## src/rtl/signmag_complement_conv.sv

```systemverilog
// Bit-serial converter between sign-magnitude, ones' complement and two's complement.
// Latency: start accepted at edge 0, done high the cycle after edge WIDTH (bypass: after edge 0).
// Backpressure: none; start is only sampled in IDLE/DONE, and start while busy is dropped.
//
// Ports:
//   clk, rst          posedge clock, synchronous active-high reset (aborts any operation)
//   start, mode, din  request, conversion mode (00 SM->1C, 01 SM->2C, 10 2C->SM, 11 1C->SM), operand
//   busy              high while shifting magnitude bits and packing the result
//   done              one-cycle pulse; dout/neg_zero/ovf valid and held until the next result
//   dout              converted word
//   neg_zero          negative-zero operand seen (SM 100..0 or 1C 11..1)
//   ovf               2C->SM of 100..0, which has no SM encoding
// Optional build macro SIGNMAG_CONV_BYPASS_EN: positive operands skip the serial path.
module signmag_complement_conv #(
    parameter int WIDTH = 8
) (
    input  logic             clk,
    input  logic             rst,
    input  logic             start,
    input  logic [1:0]       mode,
    input  logic [WIDTH-1:0] din,
    output logic             busy,
    output logic             done,
    output logic [WIDTH-1:0] dout,
    output logic             neg_zero,
    output logic             ovf
);

    localparam int MW = WIDTH - 1;
    localparam int IW = (MW > 1) ? $clog2(MW) : 1;

    typedef enum logic [1:0] {IDLE, SHIFT, PACK, DONE} state_t;

    state_t             state;
    logic [1:0]         mode_q;
    logic [WIDTH-1:0]   din_q;
    logic [IW-1:0]      bit_idx;
    logic               carry;
    logic [MW-1:0]      res;

    logic [MW-1:0]      mag;
    logic               inv_bit;
    logic               out_bit;
    logic [WIDTH-1:0]   pack_dout;
    logic               pack_nz;
    logic               pack_ovf;

    assign mag     = din_q[MW-1:0];
    assign inv_bit = ~mag[bit_idx];
    assign out_bit = inv_bit ^ carry;

    // Result selection at PACK. The serial path yields the plain complement;
    // the two zero-magnitude corner cases that have no natural encoding are patched here.
    always_comb begin
        pack_dout = {1'b1, res};
        pack_nz   = 1'b0;
        pack_ovf  = 1'b0;
        if (!din_q[MW]) begin
            pack_dout = din_q;
        end else begin
            case (mode_q)
                2'b00: pack_nz = (mag == '0);
                2'b01: begin
                    pack_nz = (mag == '0);
                    if (mag == '0) pack_dout = '0;
                end
                2'b10: begin
                    pack_ovf = (mag == '0);
                    if (mag == '0) pack_dout = '1;
                end
                default: pack_nz = &mag;
            endcase
        end
    end

    always_ff @(posedge clk) begin
        if (rst) begin
            state    <= IDLE;
            mode_q   <= 2'b00;
            din_q    <= '0;
            bit_idx  <= '0;
            carry    <= 1'b0;
            res      <= '0;
            busy     <= 1'b0;
            done     <= 1'b0;
            dout     <= '0;
            neg_zero <= 1'b0;
            ovf      <= 1'b0;
        end else begin
            case (state)
                IDLE, DONE: begin
                    if (start) begin
                        mode_q  <= mode;
                        din_q   <= din;
                        bit_idx <= '0;
                        // +1 needed only for the two's-complement directions (01, 10)
                        carry   <= mode[1] ^ mode[0];
`ifdef SIGNMAG_CONV_BYPASS_EN
                        if (!din[WIDTH-1]) begin
                            state    <= DONE;
                            busy     <= 1'b0;
                            done     <= 1'b1;
                            dout     <= din;
                            neg_zero <= 1'b0;
                            ovf      <= 1'b0;
                        end else begin
                            state <= SHIFT;
                            busy  <= 1'b1;
                            done  <= 1'b0;
                        end
`else
                        state <= SHIFT;
                        busy  <= 1'b1;
                        done  <= 1'b0;
`endif
                    end else begin
                        state <= IDLE;
                        done  <= 1'b0;
                    end
                end
                SHIFT: begin
                    // LSB first: each result bit enters at the top and walks down
                    res   <= {out_bit, res[MW-1:1]};
                    carry <= inv_bit & carry;
                    if (bit_idx == IW'(MW - 1)) begin
                        state <= PACK;
                    end else begin
                        bit_idx <= bit_idx + 1'b1;
                    end
                end
                PACK: begin
                    state    <= DONE;
                    busy     <= 1'b0;
                    done     <= 1'b1;
                    dout     <= pack_dout;
                    neg_zero <= pack_nz;
                    ovf      <= pack_ovf;
                end
                default: state <= IDLE;
            endcase
        end
    end

endmodule
```

## config.mk

```make
export PLATFORM = asap7
export DESIGN_NAME = signmag_complement_conv
export DESIGN_NICKNAME = d
export VERILOG_FILES = /design/src/rtl/signmag_complement_conv.sv
export SDC_FILE = /design/constraint.sdc
export NUM_CORES = 1
export LEC_CHECK = 0
export BUFFER_PORTS_ARGS = -buffer_cell BUFx3_ASAP7_75t_R
export CAP_MARGIN = 10
export CORE_MARGIN = 2
export CORE_UTILIZATION = 40
export CORNER = TC
export CTS_BUF_LIST = BUFx8_ASAP7_75t_R BUFx16f_ASAP7_75t_R
export DETAILED_ROUTE_END_ITERATION = 16
export PLACE_DENSITY_LB_ADDON = 0.3
export SYNTH_ARGS = -nofsm -noshare
export SYNTH_HDL_FRONTEND = slang
export SYNTH_SLANG_ARGS = --single-unit
```

## constraint.sdc

```tcl
# times in ps, capacitances in fF
create_clock -name clk -period 260 [get_ports clk]
set_clock_uncertainty 20 [all_clocks]
set_input_delay 0 -clock clk [delete_from_list [all_inputs] [get_ports clk]]
set_output_delay 0 -clock clk [all_outputs]
set_load 10 [all_outputs]
```

==> results of run 1 <==
-- metal layers --
layer  track usage, %  up-vias  part of all wire (%)
M7                  0        -                     0
M6                  0        0                     0
M5               1.34        0                   3.6
M4               2.20       15                   9.9
M3               8.05       91                    44
M2               10.3      974                    42
M1                  -      789                     -
-- logic make-up after synthesis --
group,after synthesis
AOI/OAI and AO/OA,61
xor gates and xnor gates,2
buffers and inverters,40
and+or+nand+nor,53
DFF,35
-- state kept, by name, summed over array words and instances, names as in the netlist --
register  count
neg_zero      1
state         2
ovf           1
dout          8
mode_q        2
done          1
busy          1
carry         1
res           7
din_q         8
bit_idx       3
-- worst max path at each step --
stage,from,depth (start not counted),end
finish,din_q[6]$_SDFFE_PP0P_,5,ovf$_SDFFE_PP0P_
global route,bit_idx[0]$_SDFFE_PP0P_,5,res[6]$_SDFFE_PP0P_
detailed placement,bit_idx[0]$_SDFFE_PP0P_,5,res[6]$_SDFFE_PP0P_
floorplan,state[0]$_SDFFE_PP0P_,7,din_q[0]$_SDFFE_PP0P_
CTS,din_q[6]$_SDFFE_PP0P_,5,ovf$_SDFFE_PP0P_
global placement,din_q[3]$_SDFFE_PP0P_,5,ovf$_SDFFE_PP0P_
-- metrics by stage --
step | std cells | instance area (µm²) | setup slack, ps
2_1_floorplan | 191 | 24.6 | 6.94
3_3_place_gp | 275 | 28.6 | 11.0
3_5_place_dp | 275 | 28.6 | 8.12
4_1_cts | 317 | 32.3 | 12.9
5_1_grt | 317 | 32.3 | 6.12
6_report | 317 | 32.3 | 11.6
-- power by group through the flow --
| stage | combinational [µW] | sequential [µW] | clock [µW] |
|---|---|---|---|
| 3_3_place_gp | 154 | 220 | 0 |
| 2_1_floorplan | 127 | 218 | 0 |
| 3_5_place_dp | 154 | 220 | 0 |
| 5_1_grt | 170 | 217 | 144 |
| 4_1_cts | 163 | 215 | 139 |
| 6_report | 163 | 215 | 137 |
-- timing repair --
item                                    in CTS  in global routing
hold buffers                                34                  0
endpoints found under the setup margin       0                  0
hold endpoints to repair                    23                  0
-- tightest hold or removal path: stages --
cell,delay (ps)
BUFx2,15
BUFx3,17
INVx1,9
OR3x1,14
AO21x1,18
AOI21x1,10
-- cells in the mapped netlist, types with 2 or more instances --
master / n
XNOR2x2: 2
AND2x2: 3
OR3x1: 10
INVx2: 2
NAND2x1: 23
OA211x2: 21
DFFHQNx1: 35
OA21x2: 10
AND4x2: 2
BUFx2: 6
AOI21x1: 7
AND3x1: 7
AOI221x1: 4
NOR2x1: 3
INVx1: 28
AO21x1: 17
-- area by class of cell --
| cell class | count | area [µm²] | share of cell area [%] |
|---|---|---|---|
| flip-flops and latches | 35 | 10.2 | 31.6 |
| inverters | 30 | 1.34 | 4.15 |
| clock inverters | 2 | 0.131 | 0.406 |
| well taps | 56 | 1.63 | 5.06 |
| multi-input cells | 116 | 12.0 | 37.2 |
| clock buffers | 6 | 1.05 | 3.25 |
| repair buffers | 72 | 5.92 | 18.3 |
==> results_dict.tcl, run 1 <==
set metrics [dict create \
    grt_pass1_wl_um 813 \
    vias 1869 \
    wl_m2_um 209 \
    antenna_left 0 \
    cp.buffers_inverters 0 \
    netlist.area_leader.share_pct 41.5 \
    fin_util_pct 54.9 \
    place_congestion 0.556 \
    final_common_cell "BUFx3" \
    async_flop_share_pct 0 \
    yosysWarnings 1 \
    whs_ps 2.61 \
    drv_slew 0 \
    synth_cells 191 \
    avgSynthCellArea_um2 0.129 \
    cp_slowest_cell "DFFHQNx1" \
    p_leak_uw 0.0295 \
    worstPathArrival_ps 262 \
    dieArea_um2 140 \
    grt_pass1_vias 1755 \
    cts_max_path_buffers 2 \
    p_int_uw 353 \
    clock_sinks 35 \
    dr_wl_m4_um 49 \
    final_cell_mix "BUFx3 (36), DFFHQNx1 (35), BUFx2 (34)" \
    crit_family "simple AND/OR/NAND/NOR gates" \
    post_route_cells_drive_above_1_share_pct 47.5 \
    grt_overflow 0 \
    cp_max_fo 8 \
    cts_made_buffers 5 \
    outcome "completed" \
    synth-compound-area-share_pct 28.1 \
    viasPerCell 5.90 \
    tightest_slew_ps 130 \
    ys_ff_latch 35 \
    r2r_slack_ps 12 \
    die_h_um 11.8 \
    period_minus_slack_ps 248 \
    diodes 0 \
    routed_wl_um 496 \
    drc_errors 0 \
    relSlewSlack_pct 59.4 \
    max_freq_mhz 4030 \
    areaGrowthSynthToFinish_pct 31.2 \
    nets 273 \
    crit_path_cell_trace "AND4x2 -> NAND2x1 -> OR3x2 -> OR3x1 -> AOI21x1" \
    core_area_um2 58.8 \
    seq_power_share_pct 41.8 \
    start_util_pct 41.9 \
    insertion_delay_ps 47 \
    power.share.combinational_pct 31.6 \
    r2r-start "din_q[6]$_SDFFE_PP0P_" \
    drtIter0Drc 45 \
    ys_top_cells_by_area "DFFHQNx1 (41%), OA211x2 (10%), NAND2x1 (8.2%), AO21x1 (6.0%), INVx1 (5.0%)" \
    max_stage_delay_ps 64 \
    grt_max_degree 26 \
    hold_violations 0 \
    fin_tns_setup_ps 0 \
    cp-start-kind "register" \
    fp-row-count 28 \
    min_from "start" \
    setup_viol 0 \
    m3WireLength_um 219 \
    netSwitchingPower_uw 162 \
    min-delay-path-class "in2reg" \
    die_w_um 11.8 \
    rr_endpoint "ovf$_SDFFE_PP0P_" \
    routedWlPerCell_um 1.56 \
    p_clk_share_pct 26.6 \
    r2r_cells 5 \
    path_clk_slew_ps 15 \
    cts_tree "done" \
    power.total_uw 515 \
    syn_area_um2 24.6 \
    hpwl_um 362 \
    holdPathStages 6 \
    synthesis.nets 204 \
    cap_violations 0 \
    rsz0062_at_grt "no" \
    synth_largest_area_cell "DFFHQNx1" \
    worstPathRequired_ps 274 \
    cts_setup_buffers 0 \
    synthAdderAreaFrac_pct 0 \
    synth-simple-area-share_pct 19.4 \
    boundaryPins 25 \
    portBuffers 24 \
    period_share_pct 95.6 \
    track_usage_pct 4.47 \
    fillers 294 \
    powerDensity_nw_per_um2 15900 \
    crit_path_end_kind "register" \
    synth_xor_area_share_pct 1.30 \
    critical_path_class "reg2reg" \
    dominantRegCellSynth "DFFHQNx1" \
    cts-root-buf "BUFx8" \
    synth_comb_area_leader "compound AO/OA/AOI/OAI gates" \
    holdPathEnd "carry$_SDFFE_PP0P_" \
    ir_drop_mv 3.24 \
    ys_seq_area_share_pct 41.5 \
    yosysUniqueCellTypes 27 \
    ctsResizeCount 0 \
    ctsHtreeMaxLevel 2 \
    dr.pass1.iters 2 \
    switching_share_pct 31.4 \
]
Power figures use the tool's default switching activity.
==> inputs of run 2 (changes only) <==
--- a/config.mk
+++ b/config.mk
@@ -5,13 +5,13 @@
 export SDC_FILE = /design/constraint.sdc
 export NUM_CORES = 1
 export LEC_CHECK = 0
-export BUFFER_PORTS_ARGS = -buffer_cell BUFx3_ASAP7_75t_R
 export CAP_MARGIN = 10
 export CORE_MARGIN = 2
 export CORE_UTILIZATION = 40
 export CORNER = TC
 export CTS_BUF_LIST = BUFx8_ASAP7_75t_R BUFx16f_ASAP7_75t_R
 export DETAILED_ROUTE_END_ITERATION = 16
+export DONT_BUFFER_PORTS = 1
 export PLACE_DENSITY_LB_ADDON = 0.3
 export SYNTH_ARGS = -nofsm -noshare
 export SYNTH_HDL_FRONTEND = slang
==> results_dict.tcl, run 2 (synthesis gave the netlist of run 1 again) <==
set metrics [dict create \
    period_minus_slack_ps 254 \
    max_freq_mhz 3940 \
    worstPathArrival_ps 267 \
    drc_errors 0 \
    die_w_um 11.8 \
    min-delay-path-class "in2reg" \
    p_clk_share_pct 28.3 \
    dr.pass1.iters 4 \
    areaGrowthSynthToFinish_pct 26.4 \
    fillers 289 \
    crit_path_end_kind "register" \
    routedWlPerCell_um 1.69 \
    outcome "completed" \
    diodes 0 \
    cp-startpoint "din_q[5]$_SDFFE_PP0P_" \
    insertion_delay_ps 47 \
    post_route_cells_drive_above_1_share_pct 44.6 \
    die_h_um 11.8 \
    seq_power_share_pct 41.8 \
    power.share.combinational_pct 29.8 \
    p_leak_uw 0.0272 \
    cts-root-buf "BUFx8" \
    grt_max_degree 26 \
    track_usage_pct 4.60 \
    cap_violations 0 \
    boundaryPins 25 \
    rsz0062_at_grt "no" \
    switching_share_pct 30.8 \
    antenna_left 0 \
    start_util_pct 41.9 \
    path_clk_slew_ps 15 \
    routed_wl_um 515 \
    reg_top3 "din_q (8), dout (8), res (7)" \
    p_int_uw 357 \
    cts_tree "done" \
    r2r-start "din_q[5]$_SDFFE_PP0P_" \
    core_area_um2 58.8 \
    final_cell_mix "BUFx2 (45), DFFHQNx1 (35), INVx1 (29)" \
    powerDensity_nw_per_um2 16600 \
    grt_overflow 0 \
    dr_wl_m4_um 48 \
    grt_pass1_vias 1748 \
    dieArea_um2 140 \
    cp-start-kind "register" \
    ctsResizeCount 0 \
    hold_violations 0 \
    drtIter0Drc 76 \
    cts_max_path_buffers 2 \
    setup_viol 0 \
    m3WireLength_um 236 \
    r2r_slack_ps 6 \
    place_congestion 0.559 \
    tightest_slew_ps 125 \
    cts_made_buffers 5 \
    drv_slew 0 \
    finish.instance_area_um2 31.1 \
    cp_max_fo 8 \
    relSlewSlack_pct 60.9 \
    rr_endpoint "ovf$_SDFFE_PP0P_" \
    worstPathRequired_ps 273 \
    hpwl_um 369 \
    grt_pass1_wl_um 831 \
    fin_tns_setup_ps 0 \
    period_share_pct 97.6 \
    fp-row-count 28 \
    netSwitchingPower_uw 159 \
    ir_drop_mv 3.39 \
    vias 1870 \
    postCtsHoldBufs 45 \
    wl_m2_um 211 \
    r2r_cells 5 \
    cts_setup_buffers 0 \
    critical_path_class "reg2reg" \
    portBuffers 0 \
    dpl_cell_area_um2 26.6 \
    ctsHtreeMaxLevel 2 \
    viasPerCell 6.13 \
    clock_sinks 35 \
    final_common_cell "BUFx2" \
    crit_end "ovf$_SDFFE_PP0P_" \
    nets 261 \
]
[run 2: cell types whose count changed in the layout (fill, tap and decap cells not counted)]
cell | before | now
INVx1 | 28 | 29
BUFx2 | 34 | 45
BUFx8 | 6 | 7
BUFx3 | 36 | 14
INVx2 | 3 | 2
BUFx6f | 2 | 1
INVx3 | 1 | 0
[run 2: power groups by stage]
stage / sequential (µW) / clock [µW] / combinational, µW
floorplan: 218 / 0 / 127
global placement: 220 / 0 / 139
detailed placement: 221 / 0 / 140
CTS: 216 / 147 / 154
global route: 217 / 152 / 162
finish: 216 / 146 / 154
[run 2: cell type report]
| type | count | area [µm²] | share of cell area (%) |
|---|---|---|---|
| multi-input combinational | 116 | 12.0 | 38.6 |
| timing repair buffer | 60 | 4.65 | 14.9 |
| inverter | 30 | 1.34 | 4.31 |
| clock inverter | 1 | 0.0437 | 0.141 |
| tap | 56 | 1.63 | 5.25 |
| sequential | 35 | 10.2 | 32.8 |
| clock buffer | 7 | 1.22 | 3.94 |
[run 2: through the flow]
stage | total power (µW) | worst slack [ps] | hold WS, ps | util, % | instances
final | 516 | 6.18 | 0.133 | 52.9 | 305
after global routing | 530 | 1.58 | 0.890 | 52.9 | 305
after CTS | 517 | 8.88 | 1.11 | 52.9 | 305
after detailed placement | 360 | 7.96 | -22.0 | 45.2 | 252
after global placement | 359 | 12.1 | -22.5 | 45.2 | 252
after floorplan | 344 | 6.94 | -21.9 | - | 191
[run 2: routing by layer]
| metal | share of wire [%] | track usage [%] |
|---|---|---|
| M7 | 0 | 0 |
| M6 | 0 | 0 |
| M5 | 3.5 | 1.51 |
| M4 | 9.3 | 2.02 |
| M3 | 46 | 8.64 |
| M2 | 41 | 10.3 |
[run 2: worst max-delay path: stages, from the launching register on]
cell and delay (ps):
DFFHQNx1 65, AND4x2 45, NAND2x1 14, OR3x2 47, OR3x1 35, AOI21x1 13
[run 2: how the worst min path moves through the flow]
stage | startpoint | to | depth (start not counted) | slack (ps)
2_1_floorplan | rst | dout[0]$_SDFFE_PP0P_ | 1 | -22
4_1_cts | mode[0] | mode_q[0]$_SDFFE_PP0P_ | 4 | 1
5_1_grt | mode[0] | mode_q[0]$_SDFFE_PP0P_ | 4 | 0.9
3_5_place_dp | rst | dout[2]$_SDFFE_PP0P_ | 1 | -22
6_report | rst | res[6]$_SDFFE_PP0P_ | 5 | 0.1
3_3_place_gp | rst | carry$_SDFFE_PP0P_ | 1 | -23
==> inputs of run 3 (changes only) <==
--- a/config.mk
+++ b/config.mk
@@ -16,3 +16,4 @@
 export SYNTH_ARGS = -nofsm -noshare
 export SYNTH_HDL_FRONTEND = slang
 export SYNTH_SLANG_ARGS = --single-unit
+export TNS_END_PERCENT = 10
==> constraint.sdc (replaced) <==
# times in ps, capacitances in fF
create_clock -name clk -period 270 [get_ports clk]
set_clock_uncertainty 20 [all_clocks]
set_input_delay 0 -clock clk [delete_from_list [all_inputs] [get_ports clk]]
set_output_delay 0 -clock clk [all_outputs]
set_load 10 [all_outputs]
==> results_dict.tcl, run 3 (synthesis gave the netlist of run 1 again) <==
set metrics [dict create \
    outcome "completed" \
    routed_wl_um 557 \
    critical_path_class "reg2reg" \
    p_int_uw 324 \
    period_minus_slack_ps 265 \
    cap_violations 0 \
    fp-row-count 28 \
    cts-root-buf "BUFx8" \
    reg_top3 "din_q (8), dout (8), res (7)" \
    nets 262 \
    path_clk_slew_ps 14 \
    boundaryPins 25 \
    final_cell_mix "BUFx2 (49), DFFHQNx1 (34), INVx1 (30)" \
    hpwl_um 376 \
    powerDensity_nw_per_um2 15500 \
    period_share_pct 98.0 \
    grt_overflow 0 \
    areaGrowthSynthToFinish_pct 25.8 \
    grt_pass1_vias 1792 \
    pre_cts_slack_ps 12.7 \
    power.share.combinational_pct 31.6 \
    tightest_slew_ps 129 \
    drtIter0Drc 65 \
    die_w_um 11.8 \
    worstPathRequired_ps 287 \
    ir_drop_mv 3.10 \
    cp-startpoint "state[1]$_SDFFE_PP0P_" \
    final_common_cell "BUFx2" \
    multiInputGateArea_um2 12.0 \
    setup_viol 0 \
    drc_errors 0 \
    r2r-start "state[1]$_SDFFE_PP0P_" \
    cts_made_buffers 5 \
    setup_slack_ps 5.33 \
    dieArea_um2 140 \
    max_freq_mhz 3780 \
    grt_pass1_wl_um 858 \
    relSlewSlack_pct 59.7 \
    switching_share_pct 32.6 \
    core_area_um2 58.8 \
    min_from "rst" \
    place_congestion 0.564 \
    ctsHtreeMaxLevel 2 \
    cp_max_fo 13 \
    dr.pass1.iters 3 \
    grt_max_degree 26 \
    drv_slew 0 \
    crit_path_end_kind "register" \
    vias 1886 \
    cts_tree "done" \
    portBuffers 0 \
    regArea_um2 10.2 \
    hold_violations 0 \
    netSwitchingPower_uw 156 \
    fin_util_pct 52.7 \
    fillers 314 \
    antenna_left 0 \
    insertion_delay_ps 48 \
    worstPathArrival_ps 282 \
    p_leak_uw 0.0272 \
    p_clk_share_pct 24.7 \
    diodes 0 \
    routedWlPerCell_um 1.82 \
    viasPerCell 6.16 \
    post_route_cells_drive_above_1_share_pct 44.8 \
    track_usage_pct 4.83 \
    cp-start-kind "register" \
    cts_max_path_buffers 2 \
    seq_power_share_pct 43.8 \
    clock_sinks 35 \
    die_h_um 11.8 \
    min-delay-path-class "in2reg" \
    start_util_pct 41.9 \
]
run 3: cell count changes in the layout (fill, tap and decap cells not counted):
cell and delta:
BUFx6f +1, DFFHQNx1 -1, INVx1 +1, INVx2 +1
BUFx3 -4, BUFx2 +4, BUFx8 -2, DFFHQNx2 +1
run 3: final cells by class:
cell class | count | area share (%)
flip-flops and latches | 35 | 33.0
repair buffers | 61 | 15.3
clock inverters | 3 | 0.471
multi-input cells | 116 | 38.8
well taps | 56 | 5.27
inverters | 30 | 4.33
clock buffers | 5 | 2.82
run 3: routing by layer:
layer	vias up	GRT usage, %	routed length [µm]	share of wire, %
M3	89	9.81	268	48
M2	1012	10.1	222	40
M7	-	0	0	0
M1	767	-	-	-
M5	0	1.07	16	2.9
M4	18	2.51	48	8.6
M6	0	0	0	0
run 3: power groups by stage:
stage	Sequential, µW	Combinational [µW]	Clock, µW
after detailed placement	215	128	0
after global placement	214	127	0
final	210	152	118
after floorplan	210	122	0
after global routing	211	158	124
after CTS	210	147	119
run 3: path summary, 6_finish.rpt:
path | to | slack, ps | cells past startpoint
worst max-delay path | din_q[6]$_SDFFE_PP0P_ | 5 | 7
worst min-delay path | res[6]$_SDFFE_PP0P_ | 0.9 | 5
worst max register to register | din_q[6]$_SDFFE_PP0P_ | 5 | 7
worst min register to register | dout[3]$_SDFFE_PP0P_ | 42 | 1
run 3: critical path, stage by stage, from the launching register on:
cell and delay [ps]:
DFFHQNx1 62, INVx2 16, AND2x2 26, OR3x1 37, BUFx6f 28, NAND2x1 14, OA211x2 28, BUFx2 18
run 3: through the flow:
step	hold WS [ps]	std cells	area, µm²	TNS (ps)	power [µW]
floorplan	-21.9	191	24.6	0	332
global placement	-22.6	247	26.1	0	341
detailed placement	-22.1	247	26.1	0	343
CTS	1.01	303	30.6	0	476
global route	2.07	306	31.0	-0.417	494
finish	0.936	306	31.0	0	480
run 3: what timing repair did:
action / in CTS / in global routing
endpoints found under the hold margin: 26 / 0
setup buffers: 0 / 2
setup endpoints to repair: 0 / 11
hold buffers: 48 / 0
gates resized for setup: 0 / 3
